[config.mk]
export PLATFORM = asap7
export DESIGN_NAME = algo_2rw_rsp_track_flat
export DESIGN_NICKNAME = d
export VERILOG_FILES = /design/src/rtl/algo_2rw_rsp_track_if.sv /design/src/rtl/algo_2rw_rsp_track.sv /design/src/flat_wrapper.sv
export SDC_FILE = /design/constraint.sdc
export NUM_CORES = 1
export LEC_CHECK = 0
export ABC_AREA = 1
export BUFFER_PORTS_ARGS = -buffer_cell BUFx2_ASAP7_75t_R
export CORE_MARGIN = 1
export CORE_UTILIZATION = 45
export CORNER = BC
export DETAILED_ROUTE_END_ITERATION = 7
export PLACE_DENSITY = 0.69
export REMOVE_ABC_BUFFERS = 1
export SYNTH_ARGS = -nofsm -noshare
export SYNTH_HDL_FRONTEND = slang
export SYNTH_SLANG_ARGS = --single-unit
[constraint.sdc]
# times in ps, capacitances in fF
create_clock -name clk -period 265 [get_ports clk]
set_input_delay 26.5 -clock clk [delete_from_list [all_inputs] [get_ports clk]]
set_output_delay 26.5 -clock clk [all_outputs]
set_load 2 [all_outputs]
[src/rtl/algo_2rw_rsp_track_if.sv]
// Two-port memory read-response bundle: command/response strobes from the memory side
// and the tagged responses, sticky error flags and counters produced by the tracker.
interface algo_2rw_rsp_track_if #(
    parameter int WIDTH   = 32,
    parameter int BITADDR = 13,
    parameter int BITPADR = 15,
    parameter int CNTW    = 16
);
    logic                   ready;
    logic [1:0]             rw_read;
    logic [1:0]             rw_write;
    logic [2*BITADDR-1:0]   rw_addr;
    logic [1:0]             rw_vld;
    logic [1:0]             rw_serr;
    logic [1:0]             rw_derr;
    logic [2*WIDTH-1:0]     rw_dout;
    logic [2*BITPADR-1:0]   rw_padr;
    logic                   clr;

    logic [1:0]             out_vld;
    logic [2*BITADDR-1:0]   out_addr;
    logic [2*WIDTH-1:0]     out_dout;
    logic [2*BITPADR-1:0]   out_padr;
    logic [1:0]             out_serr;
    logic [1:0]             out_derr;
    logic [1:0]             err_cmd;
    logic [1:0]             err_miss;
    logic [1:0]             err_unexp;
    logic [2*CNTW-1:0]      serr_cnt;
    logic [2*CNTW-1:0]      derr_cnt;
    logic                   busy;

    modport master (
        output ready, rw_read, rw_write, rw_addr, rw_vld, rw_serr, rw_derr,
               rw_dout, rw_padr, clr,
        input  out_vld, out_addr, out_dout, out_padr, out_serr, out_derr,
               err_cmd, err_miss, err_unexp, serr_cnt, derr_cnt, busy
    );

    modport slave (
        input  ready, rw_read, rw_write, rw_addr, rw_vld, rw_serr, rw_derr,
               rw_dout, rw_padr, clr,
        output out_vld, out_addr, out_dout, out_padr, out_serr, out_derr,
               err_cmd, err_miss, err_unexp, serr_cnt, derr_cnt, busy
    );
endinterface

[src/rtl/algo_2rw_rsp_track.sv]
// Tracks reads on a two-port memory with fixed read latency: tags each response with its
// request address and flags missing, unexpected and illegal commands per port.
module algo_2rw_rsp_track #(
    parameter int WIDTH      = 32,
    parameter int BITADDR    = 13,
    parameter int BITPADR    = 15,
    parameter int READ_DELAY = 3,
    parameter int CNTW       = 16
) (
    input logic                 clk,
    input logic                 rst,
    algo_2rw_rsp_track_if.slave bus
);

    logic [1:0] portBusy;

    for (genvar p = 0; p < 2; p++) begin : gPort
        logic [READ_DELAY-1:0] pipeValid;
        logic [BITADDR-1:0]    pipeAddr [READ_DELAY];
        logic                  acceptRead;
        logic                  badCmd;
        logic                  tailValid;
        logic                  rspVld;
        logic                  matchRsp;
        logic                  outVld;
        logic [BITADDR-1:0]    outAddr;
        logic [WIDTH-1:0]      outDout;
        logic [BITPADR-1:0]    outPadr;
        logic                  outSerr;
        logic                  outDerr;
        logic                  errCmd;
        logic                  errMiss;
        logic                  errUnexp;
        logic [CNTW-1:0]       serrCnt;
        logic [CNTW-1:0]       derrCnt;

        assign acceptRead = bus.ready & bus.rw_read[p] & ~bus.rw_write[p];
        assign badCmd     = bus.ready & bus.rw_read[p] & bus.rw_write[p];
        assign tailValid  = pipeValid[READ_DELAY-1];
        assign rspVld     = bus.rw_vld[p];
        assign matchRsp   = tailValid & rspVld;

        // Stage 0 holds the read accepted on the previous edge; the last stage is due now.
        always_ff @(posedge clk or negedge rst) begin
            if (!rst) begin
                pipeValid <= '0;
                for (int i = 0; i < READ_DELAY; i++) pipeAddr[i] <= '0;
            end else begin
                pipeValid[0] <= acceptRead;
                pipeAddr[0]  <= bus.rw_addr[p*BITADDR +: BITADDR];
                for (int i = 1; i < READ_DELAY; i++) begin
                    pipeValid[i] <= pipeValid[i-1];
                    pipeAddr[i]  <= pipeAddr[i-1];
                end
            end
        end

        always_ff @(posedge clk or negedge rst) begin
            if (!rst) begin
                outVld  <= 1'b0;
                outAddr <= '0;
                outDout <= '0;
                outPadr <= '0;
                outSerr <= 1'b0;
                outDerr <= 1'b0;
            end else begin
                outVld <= matchRsp;
                if (matchRsp) begin
                    outAddr <= pipeAddr[READ_DELAY-1];
                    outDout <= bus.rw_dout[p*WIDTH +: WIDTH];
                    outPadr <= bus.rw_padr[p*BITPADR +: BITPADR];
                    outSerr <= bus.rw_serr[p];
                    outDerr <= bus.rw_derr[p];
                end
            end
        end

        // A clear in the same cycle overrides any flag set or counter increment.
        always_ff @(posedge clk or negedge rst) begin
            if (!rst) begin
                errCmd   <= 1'b0;
                errMiss  <= 1'b0;
                errUnexp <= 1'b0;
                serrCnt  <= '0;
                derrCnt  <= '0;
            end else if (bus.clr) begin
                errCmd   <= 1'b0;
                errMiss  <= 1'b0;
                errUnexp <= 1'b0;
                serrCnt  <= '0;
                derrCnt  <= '0;
            end else begin
                if (badCmd)                  errCmd   <= 1'b1;
                if (tailValid && !rspVld)    errMiss  <= 1'b1;
                if (rspVld && !tailValid)    errUnexp <= 1'b1;
                if (matchRsp && bus.rw_serr[p] && (serrCnt != {CNTW{1'b1}}))
                    serrCnt <= serrCnt + 1'b1;
                if (matchRsp && bus.rw_derr[p] && (derrCnt != {CNTW{1'b1}}))
                    derrCnt <= derrCnt + 1'b1;
            end
        end

        assign bus.out_vld[p]                       = outVld;
        assign bus.out_addr[p*BITADDR +: BITADDR]   = outAddr;
        assign bus.out_dout[p*WIDTH +: WIDTH]       = outDout;
        assign bus.out_padr[p*BITPADR +: BITPADR]   = outPadr;
        assign bus.out_serr[p]                      = outSerr;
        assign bus.out_derr[p]                      = outDerr;
        assign bus.err_cmd[p]                       = errCmd;
        assign bus.err_miss[p]                      = errMiss;
        assign bus.err_unexp[p]                     = errUnexp;
        assign bus.serr_cnt[p*CNTW +: CNTW]         = serrCnt;
        assign bus.derr_cnt[p*CNTW +: CNTW]         = derrCnt;
        assign portBusy[p]                          = |pipeValid;
    end

    assign bus.busy = |portBusy;

endmodule

[src/flat_wrapper.sv]
// flat-port wrapper written by rule: the top's interface ports become plain ports
module algo_2rw_rsp_track_flat 
#(
    parameter int WIDTH      = 32,
    parameter int BITADDR    = 13,
    parameter int BITPADR    = 15,
    parameter int READ_DELAY = 3,
    parameter int CNTW       = 16
)
  (clk, rst, bus_ready, bus_rw_read, bus_rw_write, bus_rw_addr, bus_rw_vld, bus_rw_serr, bus_rw_derr, bus_rw_dout, bus_rw_padr, bus_clr, bus_out_vld, bus_out_addr, bus_out_dout, bus_out_padr, bus_out_serr, bus_out_derr, bus_err_cmd, bus_err_miss, bus_err_unexp, bus_serr_cnt, bus_derr_cnt, bus_busy);
  algo_2rw_rsp_track_if #(.WIDTH(WIDTH), .BITADDR(BITADDR), .BITPADR(BITPADR), .CNTW(CNTW)) bus_i ();
  input logic clk;
  input logic rst;
  input wire logic [$bits(bus_i.ready)-1:0] bus_ready;
  input wire logic [$bits(bus_i.rw_read)-1:0] bus_rw_read;
  input wire logic [$bits(bus_i.rw_write)-1:0] bus_rw_write;
  input wire logic [$bits(bus_i.rw_addr)-1:0] bus_rw_addr;
  input wire logic [$bits(bus_i.rw_vld)-1:0] bus_rw_vld;
  input wire logic [$bits(bus_i.rw_serr)-1:0] bus_rw_serr;
  input wire logic [$bits(bus_i.rw_derr)-1:0] bus_rw_derr;
  input wire logic [$bits(bus_i.rw_dout)-1:0] bus_rw_dout;
  input wire logic [$bits(bus_i.rw_padr)-1:0] bus_rw_padr;
  input wire logic [$bits(bus_i.clr)-1:0] bus_clr;
  output wire logic [$bits(bus_i.out_vld)-1:0] bus_out_vld;
  output wire logic [$bits(bus_i.out_addr)-1:0] bus_out_addr;
  output wire logic [$bits(bus_i.out_dout)-1:0] bus_out_dout;
  output wire logic [$bits(bus_i.out_padr)-1:0] bus_out_padr;
  output wire logic [$bits(bus_i.out_serr)-1:0] bus_out_serr;
  output wire logic [$bits(bus_i.out_derr)-1:0] bus_out_derr;
  output wire logic [$bits(bus_i.err_cmd)-1:0] bus_err_cmd;
  output wire logic [$bits(bus_i.err_miss)-1:0] bus_err_miss;
  output wire logic [$bits(bus_i.err_unexp)-1:0] bus_err_unexp;
  output wire logic [$bits(bus_i.serr_cnt)-1:0] bus_serr_cnt;
  output wire logic [$bits(bus_i.derr_cnt)-1:0] bus_derr_cnt;
  output wire logic [$bits(bus_i.busy)-1:0] bus_busy;
  assign bus_i.ready = bus_ready;
  assign bus_i.rw_read = bus_rw_read;
  assign bus_i.rw_write = bus_rw_write;
  assign bus_i.rw_addr = bus_rw_addr;
  assign bus_i.rw_vld = bus_rw_vld;
  assign bus_i.rw_serr = bus_rw_serr;
  assign bus_i.rw_derr = bus_rw_derr;
  assign bus_i.rw_dout = bus_rw_dout;
  assign bus_i.rw_padr = bus_rw_padr;
  assign bus_i.clr = bus_clr;
  assign bus_out_vld = bus_i.out_vld;
  assign bus_out_addr = bus_i.out_addr;
  assign bus_out_dout = bus_i.out_dout;
  assign bus_out_padr = bus_i.out_padr;
  assign bus_out_serr = bus_i.out_serr;
  assign bus_out_derr = bus_i.out_derr;
  assign bus_err_cmd = bus_i.err_cmd;
  assign bus_err_miss = bus_i.err_miss;
  assign bus_err_unexp = bus_i.err_unexp;
  assign bus_serr_cnt = bus_i.serr_cnt;
  assign bus_derr_cnt = bus_i.derr_cnt;
  assign bus_busy = bus_i.busy;
  algo_2rw_rsp_track #(.WIDTH(WIDTH), .BITADDR(BITADDR), .BITPADR(BITPADR), .READ_DELAY(READ_DELAY), .CNTW(CNTW)) u_core (.clk(clk), .rst(rst), .bus(bus_i));
endmodule
# Yosys cells after proc, flatten, opt, wreduce, memory -nomap -nowiden
# Cells that the tools add are included.
# W data, S select, Z words.
[word_totals]
latchBits = 0
output_inout_bits = 197
inputBits = 134
regBits = 280
mem_bits_ro = 0
n_memories = 0
ramBits = 0
elab_cells = 95
[classes]
n_mul = 0
shift = 0
order_cmp = 0
bitwise_logic = 10
n_mux = 20
addsub = 4
n_eq_ne = 4
div = 0
n_reduce_logical = 27
[op_table]
columns = ["operator", "count"]
rows = [
  ["$mux W16", 8],
  ["$add A16 B1 Y16 const B", 4],
  ["$ne A16 B16 Y1 const B", 4],
  ["$reduce_bool A2 Y1", 10],
  ["$logic_and A1 B1 Y1", 12],
  ["$mux W1", 12],
  ["$and A1 B1 Y1", 8],
  ["$reduce_or A6 Y1", 1],
  ["$logic_not A1 Y1", 4],
  ["$not A1 Y1", 2],
]

# Logic depth before layout (Yosys ltp)
# Gate-level depths: netlist (run 1).
[depth]
word_depth = 5
mapped_depth = 9
depth_no_buf = 8

# Worst setup path after synthesis (run 1)
# Ideal clock, no wire load.
[synth_timing]
kind = "flip-flop to flip-flop"
startpoint = "reg u_core.gPort[0].derrCnt[0]"
endpoint = "reg u_core.gPort[0].derrCnt[15]"
arrival_time_ps = 194.9
t_required_ps = 250.0
period_less_slack_ps = 209.9
n_path_buf = 0
path_stages_with_launch = 9
setup_slack_ps = 55.1
path_cell_list = "DFFASRHQNx1 > NOR2x2 > NAND2x2 > NOR2x2 > AOI21x1 > NAND2x2 > INVx1 > NAND2x1 > NAND2x2"
[synth_between]
elab_chain_cells = 3
elab_cells_between_ends = 6
classes_between = "add/sub: 1; eq/ne: 1; mux: 2; reduce/logical: 2"
[synth_lines]
columns = ["item", "line_no", "source"]
rows = [
  ["start: declaration", "algo_2rw_rsp_track.sv:35", "logic [CNTW-1:0] derrCnt;"],
  ["start signal: assignment", "algo_2rw_rsp_track.sv:99", "derrCnt <= derrCnt + 1'b1;"],
  ["$add A16 B1 Y16 / $ne A16 B16 Y1 (equally long branches)", "algo_2rw_rsp_track.sv:99, algo_2rw_rsp_track.sv:98", ""],
  ["$mux W16 / $logic_and A1 B1 Y1 (equally long branches)", "algo_2rw_rsp_track.sv:98", "if (matchRsp && bus.rw_derr[p] && (derrCnt != {CNTW{1'b1}}))"],
  ["$mux W16 / $reduce_bool A2 Y1 (equally long branches)", "-", ""],
]
# Parallel ways exist; a longest one is shown, timed or not. The select of a mux whose other input is x is not followed.
# A chain may end at the register's enable or synchronous reset.

# Worst setup path in the final report (run 1)
[layout_timing]
startpoint = "reg u_core.gPort[1].derrCnt[0]"
endpoint = "reg u_core.gPort[1].derrCnt[13]"
[layout_between]
elab_chain_cells = 3
elab_cells_between_ends = 6
classes_between = "add/sub: 1; eq/ne: 1; mux: 2; reduce/logical: 2"
[layout_lines]
columns = ["item", "line_no"]
rows = [
  ["start: declaration", "algo_2rw_rsp_track.sv:35"],
  ["start signal: assignment", "algo_2rw_rsp_track.sv:99"],
  ["$add A16 B1 Y16 / $ne A16 B16 Y1 (equally long branches)", "algo_2rw_rsp_track.sv:99, algo_2rw_rsp_track.sv:98"],
  ["$mux W16 / $logic_and A1 B1 Y1 (equally long branches)", "algo_2rw_rsp_track.sv:98"],
  ["$mux W16 / $reduce_bool A2 Y1 (equally long branches)", "-"],
]
# Parallel ways exist; a longest one is shown, timed or not. The select of a mux whose other input is x is not followed.

==> impl_metrics.sql, run 1 <==
INSERT INTO impl_metrics (metric_group, metric, value, unit) VALUES
('min_path', 'worst_hold_startpoint', 'bus_rw_dout[5]', ''),
('routing', 'dr_total_vias', '15300', ''),
('global_routing', 'busiest_layer', 'M2', ''),
('worst_setup_path', 'r2r_setup_slack', '35', 'ps'),
('global_routing', 'vias_in_the_first_global_route', '14300', ''),
('sta', 'hold-worst-slack', '5.86', 'ps'),
('sta', 'fin_crit', '230', 'ps'),
('worst_setup_path', 'reg2regPathDepth', '7', ''),
('die', 'initial_utilization', '45.3', '%'),
('run', 'max_capacitance_violation_count', '0', ''),
('power_and_ir_drop', 'power_leakage', '0.124', 'µW'),
('global_routing', 'gr-usage-all-layers', '11.3', '%'),
('clock_tree', 'tritoncts', 'done', ''),
('logic_synthesis', 'yosysTopAreaCell', 'DFFASRHQNx1', ''),
('sta', 'worst_clock_skew', '6.36', 'ps'),
('min_path', 'hold_path_depth', '6', ''),
('finish', 'diodes', '0', ''),
('clock_tree', 'root_buffer', 'BUFx4', ''),
('logic_synthesis', 'netlist.area_leader.share', '57.0', '%'),
('routing', 'drt_first_iter_violations', '359', ''),
('sta', 'drv_slew', '0', ''),
('die', 'ioPinCount', '331', ''),
('die', 'standard_cell_row_count', '75', ''),
('worst_setup_path', 'start_kind', 'register', ''),
('finish', 'count_of_filler_cells_inserted_in_the_layout', '1956', ''),
('logic_synthesis', 'yosys-top-cells-count', 'INVx1 (288), DFFASRHQNx1 (280), AO21x1 (139)', ''),
('finish', 'finalNonFillerCells', '2519', ''),
('routing', 'detail_route.wl_per_cell', '1.89', 'µm'),
('global_routing', 'globalRoutem4Util', '3.29', '%'),
('global_routing', 'grt_start_max_net_pins', '51', ''),
('global_routing', 'gr-usage-m3', '23.7', '%'),
('clock_tree', 'clkTransAtPathRegs', '13', 'ps'),
('logic_synthesis', 'async_flop_share', '100', '%'),
('clock_tree', 'resized_cells_post_cts', '0', ''),
('die', 'horiz_die_dim', '22.3', 'µm'),
('sta', 'timing.fmax', '4340', 'MHz'),
('logic_synthesis', 'synthesis.area_per_instance', '0.145', 'µm²'),
('sta', 'finalSetupViolCount', '0', ''),
('die', 'floorplan.die.height', '22.3', 'µm'),
('finish', 'synth_to_layout_area_growth', '43.2', '%'),
('place', 'numPortBuffers', '330', ''),
('routing', 'antenna_violating_nets_post_route', '0', ''),
('routing', 'remaining_drcs', '0', ''),
('logic_synthesis', 'count_of_synthesis_stage_warnings_from_yosys', '1', ''),
('outcome', 'status', 'completed', ''),
('sta', 'final.setup.worst_slack', '34.7', 'ps'),
('routing', 'wirelength', '4760', 'µm'),
('worst_setup_path', 'kind_of_end_point_of_the_critical_path', 'register', ''),
('worst_setup_path', 'critPathKind', 'reg2reg', ''),
('routing', 'first_pass_iters', '4', ''),
('die', 'total_die_area', '499', 'µm²'),
('global_routing', 'm2_usage_in_global_routing', '25.2', '%'),
('logic_synthesis', 'ys_ff_latch', '280', ''),
('place', 'detailedPlace.worstSlack', '40.5', 'ps'),
('place', 'post-place-cells', '2007', ''),
('clock_tree', 'cts_sinks', '280', ''),
('clock_tree', 'clock_latency', '79', 'ps'),
('worst_setup_path', 'longest_individual_stage_delay_on_the_worst_path', '53', 'ps'),
('logic_synthesis', 'ys_types', '27', ''),
('sta', 'worstMarginPinSlew', '117', 'ps'),
('clock_tree', 'cts_made_buffers', '31', ''),
('sta', 'setup-tns-final', '0', 'ps'),
('worst_setup_path', 'regToRegStartpoint', 'u_core.gPort[1].derrCnt[0]$_DFFE_PN0P_', ''),
('finish', 'final_net_count', '2480', ''),
('worst_setup_path', 'crit_slowest_cell', 'DFFASRHQNx1', ''),
('finish', 'final_core_utilization', '64.9', '%'),
('power_and_ir_drop', 'irDropWorstVdd', '5870', 'µV'),
('sta', 'layout_worst_path_cycle_share', '86.9', '%'),
('power_and_ir_drop', 'power-per-cell-area', '13500', 'nW/µm²'),
('global_routing', 'grt_overflow_total', '0', ''),
('logic_synthesis', 'syn-cell-area', '186', 'µm²');
## metal layers
| layer | wire [µm] | part of all wire (%) |
|---|---|---|
| M7 | 0 | 0 |
| M4 | 558 | 12 |
| M6 | 0 | 0 |
| M3 | 2420 | 51 |
| M5 | 198 | 4.2 |
| M2 | 1590 | 33 |
## report_power, final
| part | internal, µW | leakage (µW) | total (µW) | switching [µW] |
|---|---|---|---|---|
| Clock | 798 | 0.00720 | 1360 | 558 |
| Sequential | 1370 | 0.0311 | 1430 | 52.1 |
| Combinational | 382 | 0.0857 | 817 | 436 |
## layout by cell type (no fill, tap or decap), types with 22 or more instances in the layout
master / synthesis / routed
AND3x1: 111 / 111
AO21x1: 139 / 139
AOI21x1: 52 / 52
BUFx2: 55 / 796
BUFx8: 0 / 36
DFFASRHQNx1: 280 / 280
INVx1: 288 / 286
NAND2x1: 112 / 112
NOR2x1: 135 / 135
OAI21x1: 26 / 26
TIEHIx1: 1 / 280
XOR2x2: 22 / 22
## worst max-delay path by stage
stage / start / cells past startpoint / slack, ps / end
after floorplan: u_core.gPort[1].pipeValid[2]$_DFF_PN0_ / 5 / -62 / u_core.gPort[1].outAddr[0]$_DFFE_PN0P_
after global routing: u_core.gPort[1].derrCnt[0]$_DFFE_PN0P_ / 7 / 25 / u_core.gPort[1].derrCnt[14]$_DFFE_PN0P_
final: u_core.gPort[1].derrCnt[0]$_DFFE_PN0P_ / 7 / 35 / u_core.gPort[1].derrCnt[13]$_DFFE_PN0P_
after CTS: u_core.gPort[1].derrCnt[0]$_DFFE_PN0P_ / 7 / 37 / u_core.gPort[1].derrCnt[13]$_DFFE_PN0P_
after detailed placement: u_core.gPort[1].derrCnt[0]$_DFFE_PN0P_ / 7 / 40 / u_core.gPort[1].derrCnt[13]$_DFFE_PN0P_
after global placement: u_core.gPort[0].derrCnt[0]$_DFFE_PN0P_ / 8 / 42 / u_core.gPort[0].derrCnt[15]$_DFFE_PN0P_
## flip-flops by register name, indices dropped and copies added (netlist names), 6 cells and up
register	cells
u_core.gPort.serrCnt	32
u_core.gPort.outAddr	26
u_core.gPort.pipeAddr	78
u_core.gPort.pipeValid	6
u_core.gPort.outPadr	30
u_core.gPort.derrCnt	32
u_core.gPort.outDout	64
## cell families (layout without fill, tap and decap cells)
| logic type | after synthesis | after routing | synth area share [%] |
|---|---|---|---|
| buf+inv | 349 | 1157 | 9.19 |
| simple gates | 403 | 403 | 19.8 |
| flops | 280 | 280 | 57.0 |
| other cells | 1 | 280 | 0.0235 |
| xor+xnor | 24 | 24 | 2.07 |
| compound gates | 225 | 225 | 12.0 |
## worst max-delay path, delay by kind of cell, from the launching register on
| family | cells | cell delay [ps] |
|---|---|---|
| buffers and inverters | 1 | 39 |
| DFF | 1 | 53 |
| and+or+nand+nor | 4 | 81 |
| AOI/OAI and AO/OA | 2 | 44 |
## metrics by stage
stage | instance area, µm² | total power, µW
floorplan | 194 | 1810
global placement | 225 | 2110
detailed placement | 225 | 2120
CTS | 264 | 3580
global route | 267 | 3710
finish | 267 | 3600
## cell type report
| type | instances | area (µm²) | share of cell area [%] |
|---|---|---|---|
| Inverter | 291 | 12.8 | 4.80 |
| Sequential cell | 280 | 106 | 39.8 |
| Timing Repair Buffer | 810 | 59.8 | 22.4 |
| Clock inverter | 2 | 0.146 | 0.0546 |
| Tie cell | 280 | 12.2 | 4.59 |
| Multi-Input combinational cell | 652 | 63.0 | 23.6 |
| Tap cell | 150 | 4.37 | 1.64 |
| Clock buffer | 54 | 8.34 | 3.12 |
## what timing repair did
| item | CTS | global route |
|---|---|---|
| endpoints found under the hold margin | 323 | 18 |
| setup buffers | 0 | 0 |
| hold buffers | 413 | 43 |
Note: power is estimated with default switching activity, not from simulation.
==> inputs of run 2 (changes only) <==
--- a/config.mk
+++ b/config.mk
@@ -8,11 +8,11 @@
 export ABC_AREA = 1
 export BUFFER_PORTS_ARGS = -buffer_cell BUFx2_ASAP7_75t_R
 export CORE_MARGIN = 1
-export CORE_UTILIZATION = 45
+export CORE_UTILIZATION = 36
 export CORNER = BC
 export DETAILED_ROUTE_END_ITERATION = 7
-export PLACE_DENSITY = 0.69
 export REMOVE_ABC_BUFFERS = 1
+export SLEW_MARGIN = 20
 export SYNTH_ARGS = -nofsm -noshare
 export SYNTH_HDL_FRONTEND = slang
 export SYNTH_SLANG_ARGS = --single-unit
==> constraint.sdc (replaced) <==
# times in ps, capacitances in fF
create_clock -name clk -period 265 [get_ports clk]
set_input_delay 13.25 -clock clk [delete_from_list [all_inputs] [get_ports clk]]
set_output_delay 13.25 -clock clk [all_outputs]
set_load 2 [all_outputs]
==> run 2 against run 1 <==
  * Non-clock buffer count shrank 2
  * Routed wire length increased by 0.86%
  * Count of clock-buffer cells in the layout decreased by 32
  * Fmax down 0.31%
  * Global-route usage down 2.1 points
  * Core utilization down 13 points
  * Via count down 0.86%
  * Sequential share of layout area grew 0.20 points
  * Total power decreased by 4.3%
  * Flip-flop and latch count did not move
  * Combinational power fell by 0.7%
==> impl_metrics.sql, run 2 (synthesis results as in run 1) <==
INSERT INTO impl_metrics (metric_group, metric, value, unit) VALUES
('place', 'routabilityCongestion', '0.585', ''),
('finish', 'synth_to_layout_area_growth', '42.5', '%'),
('finish', 'largest_register_ffs', '78', ''),
('sta', 'finalSetupViolCount', '0', ''),
('clock_tree', 'cts_max_level', '1', ''),
('finish', 'final_common_cell', 'BUFx2', ''),
('worst_setup_path', 'critical_path.max_fanout', '10', ''),
('power_and_ir_drop', 'power-per-cell-area', '13000', 'nW/µm²'),
('routing', 'first_pass_iters', '4', ''),
('routing', 'dr_total_vias', '15200', ''),
('clock_tree', 'clock_latency', '66', 'ps'),
('min_path', 'holdPathEnd', 'u_core.gPort[1].outDout[13]$_DFFE_PN0P_', ''),
('worst_setup_path', 'regToRegStartpoint', 'u_core.gPort[0].derrCnt[0]$_DFFE_PN0P_', ''),
('finish', 'final_net_count', '2464', ''),
('worst_setup_path', 'start_kind', 'register', ''),
('clock_tree', 'cts_made_buffers', '17', ''),
('die', 'total_die_area', '613', 'µm²'),
('routing', 'remaining_drcs', '0', ''),
('routing', 'post_drt_via_cell_ratio', '6.05', ''),
('global_routing', 'grt_first_pass_wirelength', '7360', 'µm'),
('worst_setup_path', 'longest_individual_stage_delay_on_the_worst_path', '57', 'ps'),
('sta', 'drv_slew', '0', ''),
('die', 'fp.coreArea', '508', 'µm²'),
('clock_tree', 'tritoncts', 'done', ''),
('min_path', 'hold_path_depth', '6', ''),
('place', 'numPortBuffers', '330', ''),
('die', 'horiz_die_dim', '24.8', 'µm'),
('worst_setup_path', 'kind_of_end_point_of_the_critical_path', 'register', ''),
('sta', 'worstMarginPinSlew', '204', 'ps'),
('routing', 'routed_wire_length_on_m4', '554', 'µm'),
('die', 'standard_cell_row_count', '83', ''),
('routing', 'wirelength', '4810', 'µm'),
('routing', 'detail_route.wl_per_cell', '1.92', 'µm'),
('routing', 'wl_m3', '2360', 'µm'),
('clock_tree', 'cts.path.max_buffers', '3', ''),
('global_routing', 'gr-usage-all-layers', '9.22', '%'),
('sta', 'layout_worst_path_cycle_share', '87.2', '%'),
('global_routing', 'vias_in_the_first_global_route', '14200', ''),
('finish', 'max_flop_register', 'u_core.gPort.pipeAddr', ''),
('global_routing', 'grt_overflow_total', '0', ''),
('finish', 'leading_cell_types_in_the_layout_fill_and_taps_excluded', 'BUFx2 (784), INVx1 (286), DFFASRHQNx1 (280), TIEHIx1 (280), AO21x1 (139)', ''),
('sta', 'timing.max_slew.rel_slack', '36.1', '%'),
('place', 'detailedPlacementHpwl', '3200', 'µm'),
('finish', 'post_route_cells_drive_above_1_share', '38.7', '%'),
('finish', 'finalNonFillerCells', '2506', ''),
('die', 'initial_utilization', '36.7', '%'),
('worst_setup_path', 'required', '317', 'ps'),
('sta', 'rsz_0062_raised_after_global_routing', 'false', ''),
('place', 'post-place-cells', '2023', ''),
('global_routing', 'grt_start_max_net_pins', '64', ''),
('worst_setup_path', 'critPathKind', 'reg2reg', ''),
('routing', 'm2Wirelength', '1690', 'µm'),
('worst_setup_path', 'cp_cell_sequence', 'NOR2x2 > NAND2x2 > NOR2x2 > AOI21x1 > NAND2x2 > INVx1 > NAND2x1 > NAND2x2', ''),
('clock_tree', 'cts_sinks', '280', ''),
('worst_setup_path', 'worstReg2RegEnd', 'u_core.gPort[0].derrCnt[15]$_DFFE_PN0P_', ''),
('die', 'floorplan.die.height', '24.8', 'µm'),
('finish', 'final_core_utilization', '52.2', '%'),
('sta', 'fin_crit', '231', 'ps'),
('sta', 'worst_clock_skew', '5.52', 'ps'),
('sta', 'timing.fmax', '4330', 'MHz'),
('worst_setup_path', 'r2r_setup_slack', '34', 'ps'),
('routing', 'antenna_violating_nets_post_route', '0', ''),
('power_and_ir_drop', 'power_leakage', '0.124', 'µW'),
('routing', 'drt_first_iter_violations', '245', ''),
('worst_setup_path', 'critical_path_arrival', '283', 'ps'),
('power_and_ir_drop', 'totalPowerFinal', '3440', 'µW'),
('worst_setup_path', 'crit_slowest_cell', 'DFFASRHQNx1', ''),
('min_path', 'min_path_type', 'in2reg', ''),
('die', 'ioPinCount', '331', ''),
('finish', 'diodes', '0', ''),
('sta', 'setup-tns-final', '0', 'ps'),
('min_path', 'worst_hold_startpoint', 'bus_rw_dout[45]', ''),
('worst_setup_path', 'crit_top_cell', 'NAND2x2', ''),
('power_and_ir_drop', 'irDropWorstVdd', '7200', 'µV'),
('run', 'max_capacitance_violation_count', '0', ''),
('worst_setup_path', 'reg2regPathDepth', '8', ''),
('outcome', 'status', 'completed', ''),
('sta', 'report.final.hold_viol_count', '0', ''),
('finish', 'largest_registers', 'u_core.gPort.pipeAddr x78, u_core.gPort.outDout x64', ''),
('finish', 'final_instance_area', '266', 'µm²'),
('clock_tree', 'root_buffer', 'BUFx8', ''),
('clock_tree', 'clkTransAtPathRegs', '20', 'ps'),
('place', 'placedInstanceArea', '226', 'µm²');
## run 2: cell count changes in the layout (fill, tap and decap cells not counted), sizes merged
| cell | delta |
|---|---|
| BUF | -34 |
| INV | +5 |
## run 2: report_power, final
part	total, µW	internal, µW	switching [µW]
Combinational	811	381	430
Sequential	1420	1370	50.1
Clock	1210	628	584
## run 2: cell type report
cell class / count / area, µm²
inverter: 291 / 12.8
clock inverter: 7 / 0.627
timing repair buffer: 808 / 60.0
tie: 280 / 12.2
multi-input combinational: 652 / 63.0
fill: 2539 / 243
tap: 166 / 4.84
clock buffer: 22 / 5.80
sequential: 280 / 106
## run 2: worst max-delay path by stage
stage / from / to / slack (ps) / cells past startpoint
final: u_core.gPort[0].derrCnt[0]$_DFFE_PN0P_ / u_core.gPort[0].derrCnt[15]$_DFFE_PN0P_ / 34 / 8
after global routing: u_core.gPort[0].pipeValid[2]$_DFF_PN0_ / bus_busy / 25 / 4
after CTS: u_core.gPort[0].pipeValid[2]$_DFF_PN0_ / bus_busy / 20 / 4
after detailed placement: u_core.gPort[0].derrCnt[0]$_DFFE_PN0P_ / u_core.gPort[0].derrCnt[15]$_DFFE_PN0P_ / 38 / 8
after global placement: u_core.gPort[0].derrCnt[0]$_DFFE_PN0P_ / u_core.gPort[0].derrCnt[15]$_DFFE_PN0P_ / 39 / 8
after floorplan: u_core.gPort[1].pipeValid[2]$_DFF_PN0_ / u_core.gPort[1].outAddr[0]$_DFFE_PN0P_ / -62 / 5
## run 2: per-layer routing
metal	GRT usage (%)	vias to the layer above	share of wire (%)
M1	-	5674	-
M2	20.6	8234	35
M3	19.2	1031	49
M4	2.86	213	12
M5	2.45	0	4.2
M6	0	0	0
M7	0	-	0
## run 2: critical path, delay by kind of cell (launching register included)
family          cells  cell delay, ps
buf+inv             1              14
simple gates        6             100
flops               1              57
compound gates      1              41
## run 2: timing repair
| item | CTS | global route |
|---|---|---|
| resized for setup | 0 | 2 |
| setup buffers | 0 | 1 |
| endpoints found under the hold margin | 273 | 16 |
| setup endpoints to repair | 0 | 1 |
| hold buffers | 412 | 41 |
## run 2: metrics by stage
| stage | hold slack (ps) | worst slack (ps) |
|---|---|---|
| final | 0.482 | 34.0 |
| after global routing | 1.08 | 25.2 |
| after CTS | -32.6 | 20.4 |
| after detailed placement | 14.4 | 38.1 |
| after global placement | 14.3 | 38.8 |
| after floorplan | -3.65 | -61.9 |
